## config.mk

```make
export PLATFORM = asap7
export DESIGN_NAME = alu_operand_sequencer
export DESIGN_NICKNAME = d
export VERILOG_FILES = /design/src/rtl/alu_operand_sequencer.sv
export SDC_FILE = /design/constraint.sdc
export NUM_CORES = 1
export LEC_CHECK = 0
export ABC_AREA = 1
export CORE_ASPECT_RATIO = 1.2
export CORE_MARGIN = 3
export CORE_UTILIZATION = 57
export CORNER = BC
export DETAILED_ROUTE_END_ITERATION = 16
export DONT_BUFFER_PORTS = 1
export MAX_ROUTING_LAYER = M5
export PLACE_DENSITY = 0.89
export SLEW_MARGIN = 20
export SYNTH_ARGS = -nofsm -noshare
export SYNTH_HDL_FRONTEND = slang
export SYNTH_SLANG_ARGS = --single-unit
export TNS_END_PERCENT = 20
```

## constraint.sdc

```tcl
# times in ps, capacitances in fF
create_clock -name clk -period 830 [get_ports clk]
set_clock_uncertainty 20 [all_clocks]
set_input_delay 83 -clock clk [delete_from_list [all_inputs] [get_ports clk]]
set_output_delay 83 -clock clk [all_outputs]
set_load 10 [all_outputs]
```

## src/rtl/alu_operand_sequencer.sv

```systemverilog
// alu_operand_sequencer
// Collects two N-bit operands from a W-bit chunk stream (least significant
// chunk first), then a 4-bit opcode, presents them to a combinational ALU,
// captures the result and flags for one cycle, and holds them until the
// consumer takes them with a valid/ready handshake.
//
// Optional feature: define ALU_SEQ_STICKY_EN to accumulate the V and C flags
// of every executed operation into sticky_vc. The accumulated value is
// cleared only by rst. Without the macro, sticky_vc is tied to 2'b00.
module alu_operand_sequencer #(
    parameter int N = 128,
    parameter int W = 8
) (
    input  logic         clk,
    input  logic         rst,
    input  logic         in_valid,
    output logic         in_ready,
    input  logic [W-1:0] in_data,
    output logic [N-1:0] a,
    output logic [N-1:0] b,
    output logic [3:0]   alu_control,
    input  logic [N-1:0] alu_result,
    input  logic         alu_z,
    input  logic         alu_n,
    input  logic         alu_v,
    input  logic         alu_c,
    output logic         res_valid,
    input  logic         res_ready,
    output logic [N-1:0] result,
    output logic [3:0]   flags,
    output logic [1:0]   sticky_vc
);

    localparam int K  = N / W;
    localparam int CW = (K > 1) ? $clog2(K) : 1;

    typedef enum logic [2:0] {
        LOAD_A,
        LOAD_B,
        LOAD_OP,
        EXEC,
        HOLD
    } state_t;

    state_t        state;
    logic [CW-1:0] cnt;
    logic          xfer;
    logic          last_chunk;

    assign xfer       = in_valid & in_ready;
    assign last_chunk = (cnt == CW'(K - 1));

    // Sequencer FSM: operand/opcode loading, one-cycle execute, result hold.
    // in_ready is registered, so it stays low while rst is high and rises on
    // the first edge after release.
    // NOTE: every register here is assigned with <= so that all of them
    // update together from values sampled before the edge.
    always_ff @(posedge clk or posedge rst) begin
        if (rst) begin
            state       <= LOAD_A;
            cnt         <= '0;
            in_ready    <= 1'b0;
            a           <= '0;
            b           <= '0;
            alu_control <= 4'h0;
            result      <= '0;
            flags       <= 4'h0;
            res_valid   <= 1'b0;
        end else begin
            case (state)
                LOAD_A: begin
                    in_ready <= 1'b1;
                    if (xfer) begin
                        a[cnt*W +: W] <= in_data;
                        if (last_chunk) begin
                            cnt   <= '0;
                            state <= LOAD_B;
                        end else begin
                            cnt <= cnt + 1'b1;
                        end
                    end
                end
                LOAD_B: begin
                    in_ready <= 1'b1;
                    if (xfer) begin
                        b[cnt*W +: W] <= in_data;
                        if (last_chunk) begin
                            cnt   <= '0;
                            state <= LOAD_OP;
                        end else begin
                            cnt <= cnt + 1'b1;
                        end
                    end
                end
                LOAD_OP: begin
                    if (xfer) begin
                        // Only the low nibble is an opcode; upper bits are ignored.
                        alu_control <= in_data[3:0];
                        in_ready    <= 1'b0;
                        state       <= EXEC;
                    end else begin
                        in_ready <= 1'b1;
                    end
                end
                EXEC: begin
                    result    <= alu_result;
                    flags     <= {alu_z, alu_n, alu_v, alu_c};
                    res_valid <= 1'b1;
                    state     <= HOLD;
                end
                HOLD: begin
                    if (res_ready) begin
                        res_valid <= 1'b0;
                        in_ready  <= 1'b1;
                        cnt       <= '0;
                        state     <= LOAD_A;
                    end
                end
                default: begin
                    in_ready  <= 1'b0;
                    res_valid <= 1'b0;
                    cnt       <= '0;
                    state     <= LOAD_A;
                end
            endcase
        end
    end

`ifdef ALU_SEQ_STICKY_EN
    logic [1:0] sticky_q;

    // Accumulate V and C across operations; only rst clears them.
    always_ff @(posedge clk or posedge rst) begin
        if (rst) begin
            sticky_q <= 2'b00;
        end else if (state == EXEC) begin
            sticky_q <= sticky_q | {alu_v, alu_c};
        end
    end

    assign sticky_vc = sticky_q;
`else
    assign sticky_vc = 2'b00;
`endif

endmodule

```

# Word level (Yosys, flattened, before mapping)
# Index checks and enable logic that the tools add are counted.
[totals]
register_bits = 401
inputBits = 144
out_inout_bits = 396
[classes]
addsub = 2
n_eq_ne = 12
shifts = 2
muxes = 18
n_bitwise = 4
reduce_logical = 11
[ops]
columns = ["cell", "count"]
rows = [
  ["bitwise mux 128 bit", 2],
  ["variable shift 8 x 34 -> 128 bit, first input constant", 1],
  ["variable part select 8 x 34 -> 128 bit", 1],
  ["negation 7 -> 34 bit", 1],
  ["two-way mux 3 bit", 6],
  ["case mux 3 bit (5 select lines)", 1],
  ["two-way mux 4 bit", 3],
  ["inequality test 2 bit, second input constant", 6],
  ["case mux 4 bit (3 select lines)", 1],
  ["AND reduction 2 bit", 5],
  ["== test 3 x 2 -> 1 bit, second input constant", 2],
  ["AND reduction 6 bit", 1],
  ["adder 4 x 1 -> 4 bit, second input constant", 1],
  ["== test 4 bit, second input constant", 1],
  ["case mux 1 bit (4 select lines)", 1],
  ["OR reduction 2 bit", 2],
  ["== test 3 x 1 -> 1 bit, second input constant", 1],
  ["== test 3 bit, second input constant", 1],
  ["logical NOT 3 bit", 1],
  ["two-way mux 1 bit", 3],
  ["inverter 1 bit", 3],
  ["case mux 1 bit (3 select lines)", 1],
  ["AND reduction 3 bit", 1],
  ["OR reduction 3 bit", 1],
  ["2 further kinds", 2],
]

# Depth between registers and ports, before layout
# Gate-level depths: netlist of run 1.
[logic_depth]
word_depth = 4
depth_mapped = 8
mapped_depth_nobuf = 7

# Worst setup path before layout of run 1
# No wires, ideal clock.
[synth_timing]
kind = "input port to flip-flop"
start = "input in_valid"
end = "register a[24]"
arrival_ps = 212.3
setup_slack_ps = 582.2
stages = 6
path_buffers = 1
cell_sequence = "NAND2x2 > NOR3x2 > NAND2x2 > BUFx4f > NAND2x1 > OAI21x1"
[synth_via]
elab_chain_cells = 2
[synth_lines]
columns = ["item", "line", "source"]
rows = [
  ["from (decl)", "16", "input logic in_valid,"],
  ["AND 1 bit", "50", "assign xfer = in_valid & in_ready;"],
  ["AND reduction 2 bit (no line)", "--", ""],
  ["to (signal, indexed assignment)", "74", "a[cnt*W +: W] <= in_data;"],
  ["to (decl)", "19", "output logic [N-1:0] a,"],
]
# Every way passes these cells.
# A chain may end at the register's enable or synchronous reset.

# Worst setup path in the final report of run 1
[layout_timing]
start = "register cnt[3]"
end = "register b[84]"
[layout_via]
elab_chain_cells = 3
elab_cells_between_ends = 4
classes_between = "add/sub (1); shift (2); mux (1)"
[layout_lines]
columns = ["item", "line", "source"]
rows = [
  ["from (decl)", "46", "logic [CW-1:0] cnt;"],
  ["from (signal assigned)", "79", "cnt <= cnt + 1'b1;"],
  ["from (signal assigned)", "91", "cnt <= cnt + 1'b1;"],
  ["negation 7 -> 34 bit (*)", "86", "b[cnt*W +: W] <= in_data;"],
  ["variable part select 8 x 34 -> 128 bit / variable shift 8 x 34 -> 128 bit (equally long branches)", "86", ""],
  ["bitwise mux 128 bit (*)", "86", ""],
  ["to (signal, indexed assignment)", "86", ""],
  ["to (decl)", "20", "output logic [N-1:0] b,"],
]
# Mark *: on every way between the ends. The rest lies on a longest branch, timed or not.

==> results.md, run 1 <==
- Clk Latency, worst-skew pair: 71 ps
- Rows: 90
- Chip width: 26.66 um
- Setup crit end kind: flop
- Crit Path Category: reg -> reg
- Fin. max-slew vios: 0
- DRT iter0 DRCs: 616
- Worst path slowest cell: DFFASRHQNx1
- Worst slew margin relative to its limit: 9.172%
- Synthesized flop and latch total: about 400
- Largest net degree at the start of global routing: roughly 140
- Critical path buffers and inverters: 1
- Core area: 501.3 um^2
- Clock-pin slew on the worst setup and hold paths: 26 ps
- Share of layout cells above drive strength 1: between 10% and 20%
- HPWL Detailed: between 6 and 7 mm
- Routed vias/inst: between 7 and 8
- Final Instance Area: between 300 and 400 um^2
- Port-buffer cells: 0
- Die extent in y: around 31 um
- Clk buf depth: 3
- Crit Path Max Fanout: 23
- Cell Chain, Critical Path: INVx1 > AND3x1 > NAND2x2 > NAND2x1 > NAND2x1
- Final setup violation count: 0
- Pin slew with the least headroom to its limit: roughly 290 ps
- # Post-CTS Setup Buffers: 0
- TNS Setup: 0 ps
- Startpoint types: flop
- Delay-heaviest family, CP: simple AND/OR/NAND/NOR gates
- Seq/Total Area, Yosys: a little over half
- TritonCTS Buffers: 20
- CTS tree: built
- Worst Reg-to-Reg Cells: 5
- Area Overhead vs Synth: 11.76%
- Hold Violations, Final: 7
- Status: complete, but fails checks
- Share of Yosys cell area claimed by the top area cell type: a little over half
- RSZ-0062 raised after global routing: false
- Vias: 20,110
- Post-DP Area: just over 300 um^2
- Syn Area/Cell: between 0.1 and 0.15 um^2
- CTS resizes: 0
- Post-synthesis cell count: 1,985
- Synth Cell Area: 292.1 um^2
- Slowest cell delay on critical path: between 100 and 150 ps
- Final hold slack: -1.995 ps
- H-tree level count: 1
- DRT antenna net count: 0
- Die ar.: 821.2 um^2
- Cell mode on critical path: NAND2x1
- Clk sink count: between 400 and 500
- Fillcell total: ~2,000
- Fmax achieved: 2413 MHz
- Compound-Gate Fraction of Synth Area: approximately an eighth
- Ys Warns: 1
- GPL Wtd Cong: approximately 0.69
- Failing checks: negative hold slack
- Main combinational cell family by area after synthesis: simple AND/OR/NAND/NOR gates
- Highest routed layer: M5
- Top cells by area, synth: DFFASRHQNx1 52%, NAND2x1 9.3%, NAND3x1 7.5%, INVx1 6.3%, NOR2x1 5.3%
- Hold-critical path depth: 2
- Root cell of the clock tree: BUFx8
- M3 WL: between 4 and 5 mm
- TritonRoute pass-1 iters: 5
- Unique cell type count in the Yosys netlist: 29
- Arr. time, crit path: between 400 and 500 ps
- Ratio of final minimum period to clock period: 49.93%
- Area share of and/or/nand/nor cells after synthesis: approximately 25%
- Area share of fa/ha/maj cells after synthesis: 0%
- Xor-xnor portion of the synthesized cell area: 0%
- Post-Route WL: just under 9 mm
- First-pass GRT wire length: about 12 mm
- Hold buffers post-CTS: 140
- Final-stage net count: ~2,600
- Initial Util: about 58%
- Routed len/inst: between 3 and 4 um
- Minimum clock period: ~410 ps
- Final Power: approximately 3.2 mW
- Hold Crit Class: in -> reg
- Global route overflow: 0
- Routed length on M4: approximately 1.8 mm
- # DRC: 0
- Wl on M2: ~2.2 mm
- CP required: around 860 ps
- Leakage: around 150 nW
- Vias in the first global route: 17,166
- IO Pins: 540
- PD cells: between 9000 and 10,000 nW/um^2
- Maximum VDD drop: between 5000 and 6000 uV
- Instance count on the critical path: 5
- Total track usage: between 10% and 20%
- # diodes: 0
- Max Cap Viol: 0
- Post-synth top area cell: DFFASRHQNx1
[sequential cells by signal, summed over array words and instances, names as in the netlist]
name,cells
a,128
b,128
result,128
alu_control,4
cnt,4
flags,4
state,3
in_ready,1
res_valid,1
[cell usage after synthesis (all sizes together)]
| library cell | count |
|---|---|
| NAND3 | 137 |
| AND3 | 14 |
| AOI211 | 1 |
| AO21 | 147 |
| NAND2 | 332 |
| INV | 427 |
| BUF | 115 |
| TIEHI | 1 |
| OA22 | 1 |
| AOI21 | 60 |
| DFFASRHQN | 401 |
| OA21 | 1 |
| OR5 | 16 |
| NOR2 | 183 |
| AND2 | 20 |
| TIELO | 1 |
| OAI21 | 126 |
| NOR3 | 2 |
[path summary, 6_finish.rpt]
kind / slack, ps / endpoint / start
max: 416 / b[84] / cnt[3]
min: -2 / result[42] / alu_result[42]
max reg2reg: 416 / b[84] / cnt[3]
min reg2reg: 18 / a[3] / a[3]
max in group asynchronous: 587 / a[99] / rst
min in group asynchronous: 0.5 / result[99] / rst
[area by class of cell]
cell class              count  area (um^2)  area share (%)
tie cells                 403        17.63           5.400
flip-flops and latches    401        152.0           46.57
well taps                 180        5.249           1.608
multi-input cells        1040        109.3           33.48
clock buffers              30        7.596           2.327
repair buffers            198        15.35           4.703
clock inverters             5       0.4228          0.1295
inverters                 427        18.90           5.789
[layer usage]
layer | vias up | track usage [%]
M6 | 0 | -
M4 | 365 | 7.237
M2 | 10750 | 22.36
M3 | 2426 | 23.95
M1 | 6569 | -
M7 | - | -
M5 | 0 | 2.980
[cells in the final DEF, fill, tap and decap left out, types with 2 or more instances in the layout]
cell type,count
TIEHIx1,401
INVx5,2
NOR2x2,7
NAND3x1,137
BUFx6f,5
TIELOx1,2
DFFASRHQNx1,401
OR5x1,16
INVx1,418
NAND2x1,310
BUFx2,192
AOI21x1,60
AND2x4,3
OAI21x1,126
BUFx16f,20
AO21x1,147
BUFx3,4
BUFx8,3
AND3x1,13
INVx3,3
INVx2,7
BUFx12,4
NAND2x2,22
AND2x2,17
NOR2x1,176
[stage by stage]
step	worst slack (ps)	hold slack, ps	util [%]	cells
floorplan	345.3	16.90	-	2386
global placement	441.5	18.08	60.67	2460
detailed placement	429.7	18.16	60.67	2460
CTS	421.6	0.04097	64.31	2635
global route	405.0	-2.116	65.12	2684
finish	415.6	-1.995	65.12	2684
[power breakdown]
group | total, mW | leakage, nW | internal, mW | switching, mW
sequential | 1.06 | 43.4 | 0.912 | 0.148
combinational | 1.65 | 95.8 | 0.272 | 1.38
clock | 0.510 | 7.77 | 0.259 | 0.251
total | 3.22 | 147 | 1.44 | 1.78
[cell families after synthesis]
logic type	Yosys count
simple gates	704
buf+inv	542
flops	401
compound gates	336
other cells	2
(Power assumes the default switching activity.)
==> run 2: changes to the inputs <==
--- a/config.mk
+++ b/config.mk
@@ -8,12 +8,12 @@
 export ABC_AREA = 1
 export CORE_ASPECT_RATIO = 1.2
 export CORE_MARGIN = 3
-export CORE_UTILIZATION = 57
+export CORE_UTILIZATION = 64
 export CORNER = BC
 export DETAILED_ROUTE_END_ITERATION = 16
 export DONT_BUFFER_PORTS = 1
 export MAX_ROUTING_LAYER = M5
-export PLACE_DENSITY = 0.89
+export PLACE_DENSITY = 0.93
 export SLEW_MARGIN = 20
 export SYNTH_ARGS = -nofsm -noshare
 export SYNTH_HDL_FRONTEND = slang
==> constraint.sdc (replaced) <==
# times in ps, capacitances in fF
create_clock -name clk -period 403 [get_ports clk]
set_clock_uncertainty 20 [all_clocks]
set_input_delay 40.3 -clock clk [delete_from_list [all_inputs] [get_ports clk]]
set_output_delay 40.3 -clock clk [all_outputs]
set_load 10 [all_outputs]
==> run 2 against run 1 <==
The flow finishes with violations (negative hold slack, max-slew violations). Worst hold slack better by 1.7 ps. Flip-flop and latch count unchanged. First-iteration DRC count up 69%. Critical endpoint is now result[93]. Sequential share of layout area down 4.8 points.
==> results.md, run 2 (synthesis results as in run 1) <==
- Status: complete, but fails checks
- Failing checks: negative hold slack, max-slew violations
- Clk sink count: 401 (unchanged)
- Wl on M2: 2.561 mm (+16%)
- First-pass GRT wire length: 14.58 mm (+24%)
- Fillcell total: 1,329 (-32%)
- M3 WL: 5.450 mm (+26%)
- Routed vias/inst: 7.927 (+5.8%)
- Vias: 25,249 (+26%)
- Multi-input gate area: 109.3 um^2 (unchanged)
- TritonRoute pass-1 iters: 4 (-1)
- Worst Reg-to-Reg Cells: 7 (+2)
- Clk Latency, worst-skew pair: 71 ps (about the same)
- Fin cells: 3,185 (+19%)
- Area Overhead vs Synth: 24.61%
- Final-stage net count: 3,146 (+19%)
- Routed length on M4: 2.788 mm (+52%)
- Hold Crit Class: in -> reg
- Post-DP Area: 306.3 um^2 (+0.70%)
- Fin. max-slew vios: 89 (+89)
- PD cells: 19,330 nW/um^2 (+96%)
- CP required: 447 ps (-414 ps)
- TritonCTS Buffers: 20 (unchanged)
- CTS tree: built
- Clk buf depth: 3 (unchanged)
- Share of layout cells above drive strength 1: 26.73% (+15 points)
- TNS Setup: 0 ps (unchanged)
- # diodes: 0 (unchanged)
- Rows: 85 (-5.6%)
- Core area: 446.1 um^2 (-11%)
- H-tree level count: 1 (unchanged)
- Most frequent cells in the layout: 677 x BUFx2, 418 x INVx1, 401 x DFFASRHQNx1, 401 x TIEHIx1, 310 x NAND2x1
- Maximum VDD drop: 7272 uV (+42%)
- Largest net degree at the start of global routing: 140 (+0.72%)
- Arr. time, crit path: 388 ps (-57 ps)
- Critical path capture point: result[93]
- Total track usage: 20.97% (+5.9 points)
- Chip width: 25.50 um (-4.4%)
- Highest routed layer: M5
- Clock-pin slew on the worst setup and hold paths: 20 ps (-7 ps)
- DRT antenna net count: 0 (unchanged)
- Crit Path Category: reg -> reg
- Worst slew margin relative to its limit: -27.61% (-37 points)
- Post-Route WL: 11.76 mm (+33%)
- RSZ-0062 raised after global routing: false
- Hold Violations, Final: 1 (-6)
- Inst Count DP: 2,474 (+0.57%)
- Root cell of the clock tree: BUFx8
- Worst setup path startpoint: state[0]
- Global route overflow: 0 (unchanged)
- Setup crit end kind: flop
- IO Pins: 540 (unchanged)
- Final setup violation count: 0 (unchanged)
- Vias in the first global route: 20,080 (+17%)
- Biggest regs: a (128), b (128), result (128)
- HPWL Detailed: 6.289 mm (+1.5%)
- Pin slew with the least headroom to its limit: 408.4 ps (+117.7 ps)
- Die extent in y: 29.40 um (-4.5%)
- Crit Path Max Fanout: 54 (+130%)
- Worst reg2reg startpoint: state[0]
- Fmax achieved: 2909 MHz (+21%)
- Most common cell after layout, fill and taps aside: BUFx2
- R2r endpoint: result[93]
- Storage element area: 152.0 um^2 (unchanged)
- R2r setup slk: 59 ps (-356 ps)
- # Post-CTS Setup Buffers: 0 (unchanged)
- Leakage: 175.5 nW (+19%)
- GPL Wtd Cong: 0.6685 (-3.1%)
- Max Cap Viol: 0 (unchanged)
- Final Instance Area: 364.0 um^2 (+12%)
- Minimum clock period: 343.8 ps (-70.68 ps)
- Hold buffers post-CTS: 505 (+260%)
- Die ar.: 749.8 um^2 (-8.7%)
- Startpoint types: flop
- Final hold slack: -0.2924 ps (+1.702 ps)
- DRT iter0 DRCs: 1,038 (+69%)
- Initial Util: 65.47% (+7.2 points)
- # DRC: 0 (unchanged)
- Port-buffer cells: 0 (unchanged)
- Ratio of final minimum period to clock period: 85.30% (+35 points)
- Routed len/inst: 3.693 um (+12%)
[run 2: worst min path at each step]
| stage | start | end | slack (ps) | cells past startpoint |
|---|---|---|---|---|
| global route | in_data[5] | a[125] | -1 | 3 |
| global placement | a[34] | a[34] | 18 | 1 |
| finish | in_data[5] | a[125] | -0.3 | 3 |
| detailed placement | b[127] | b[127] | 18 | 1 |
| CTS | alu_result[65] | result[65] | -27 | 3 |
| floorplan | b[0] | b[0] | 17 | 1 |
[run 2: final cells by class]
type / instances / area share, %
tap: 170 / 1.362
tie: 403 / 4.843
timing repair buffer: 709 / 14.52
inverter: 427 / 5.199
sequential: 401 / 41.76
clock buffer: 26 / 1.947
clock inverter: 9 / 0.3405
multi-input combinational: 1040 / 30.02
[run 2: critical path: stages, from the launching register on]
cell and delay [ps]:
DFFASRHQNx1 65, INVx2 28, AND3x4 53, BUFx6f 37, NOR2x1 21, AO21x1 21
BUFx2 15, BUFx2 14
[run 2: power breakdown]
group | internal (mW) | switching (mW) | total, mW
clock network | 0.515 | 0.560 | 1.08
logic | 0.717 | 3.04 | 3.76
registers | 1.88 | 0.323 | 2.20
[run 2: through the flow]
stage | setup slack [ps] | power [mW] | hold slack [ps] | util [%]
5_1_grt | 72.09 | 7.135 | -1.366 | 81.58
6_report | 59.24 | 7.036 | -0.2924 | 81.58
4_1_cts | 91.02 | 6.789 | -27.40 | 78.79
2_1_floorplan | 91.74 | 5.329 | 16.90 | -
3_5_place_dp | 100.9 | 5.579 | 18.24 | 68.65
3_3_place_gp | 101.4 | 5.531 | 17.99 | 68.65
[run 2: routing by layer]
metal,global-route usage [%],up-vias
M3,33.01,4185
M2,29.34,12685
M5,6.777,0
M6,-,0
M4,10.07,788
M7,-,-
M1,-,7591
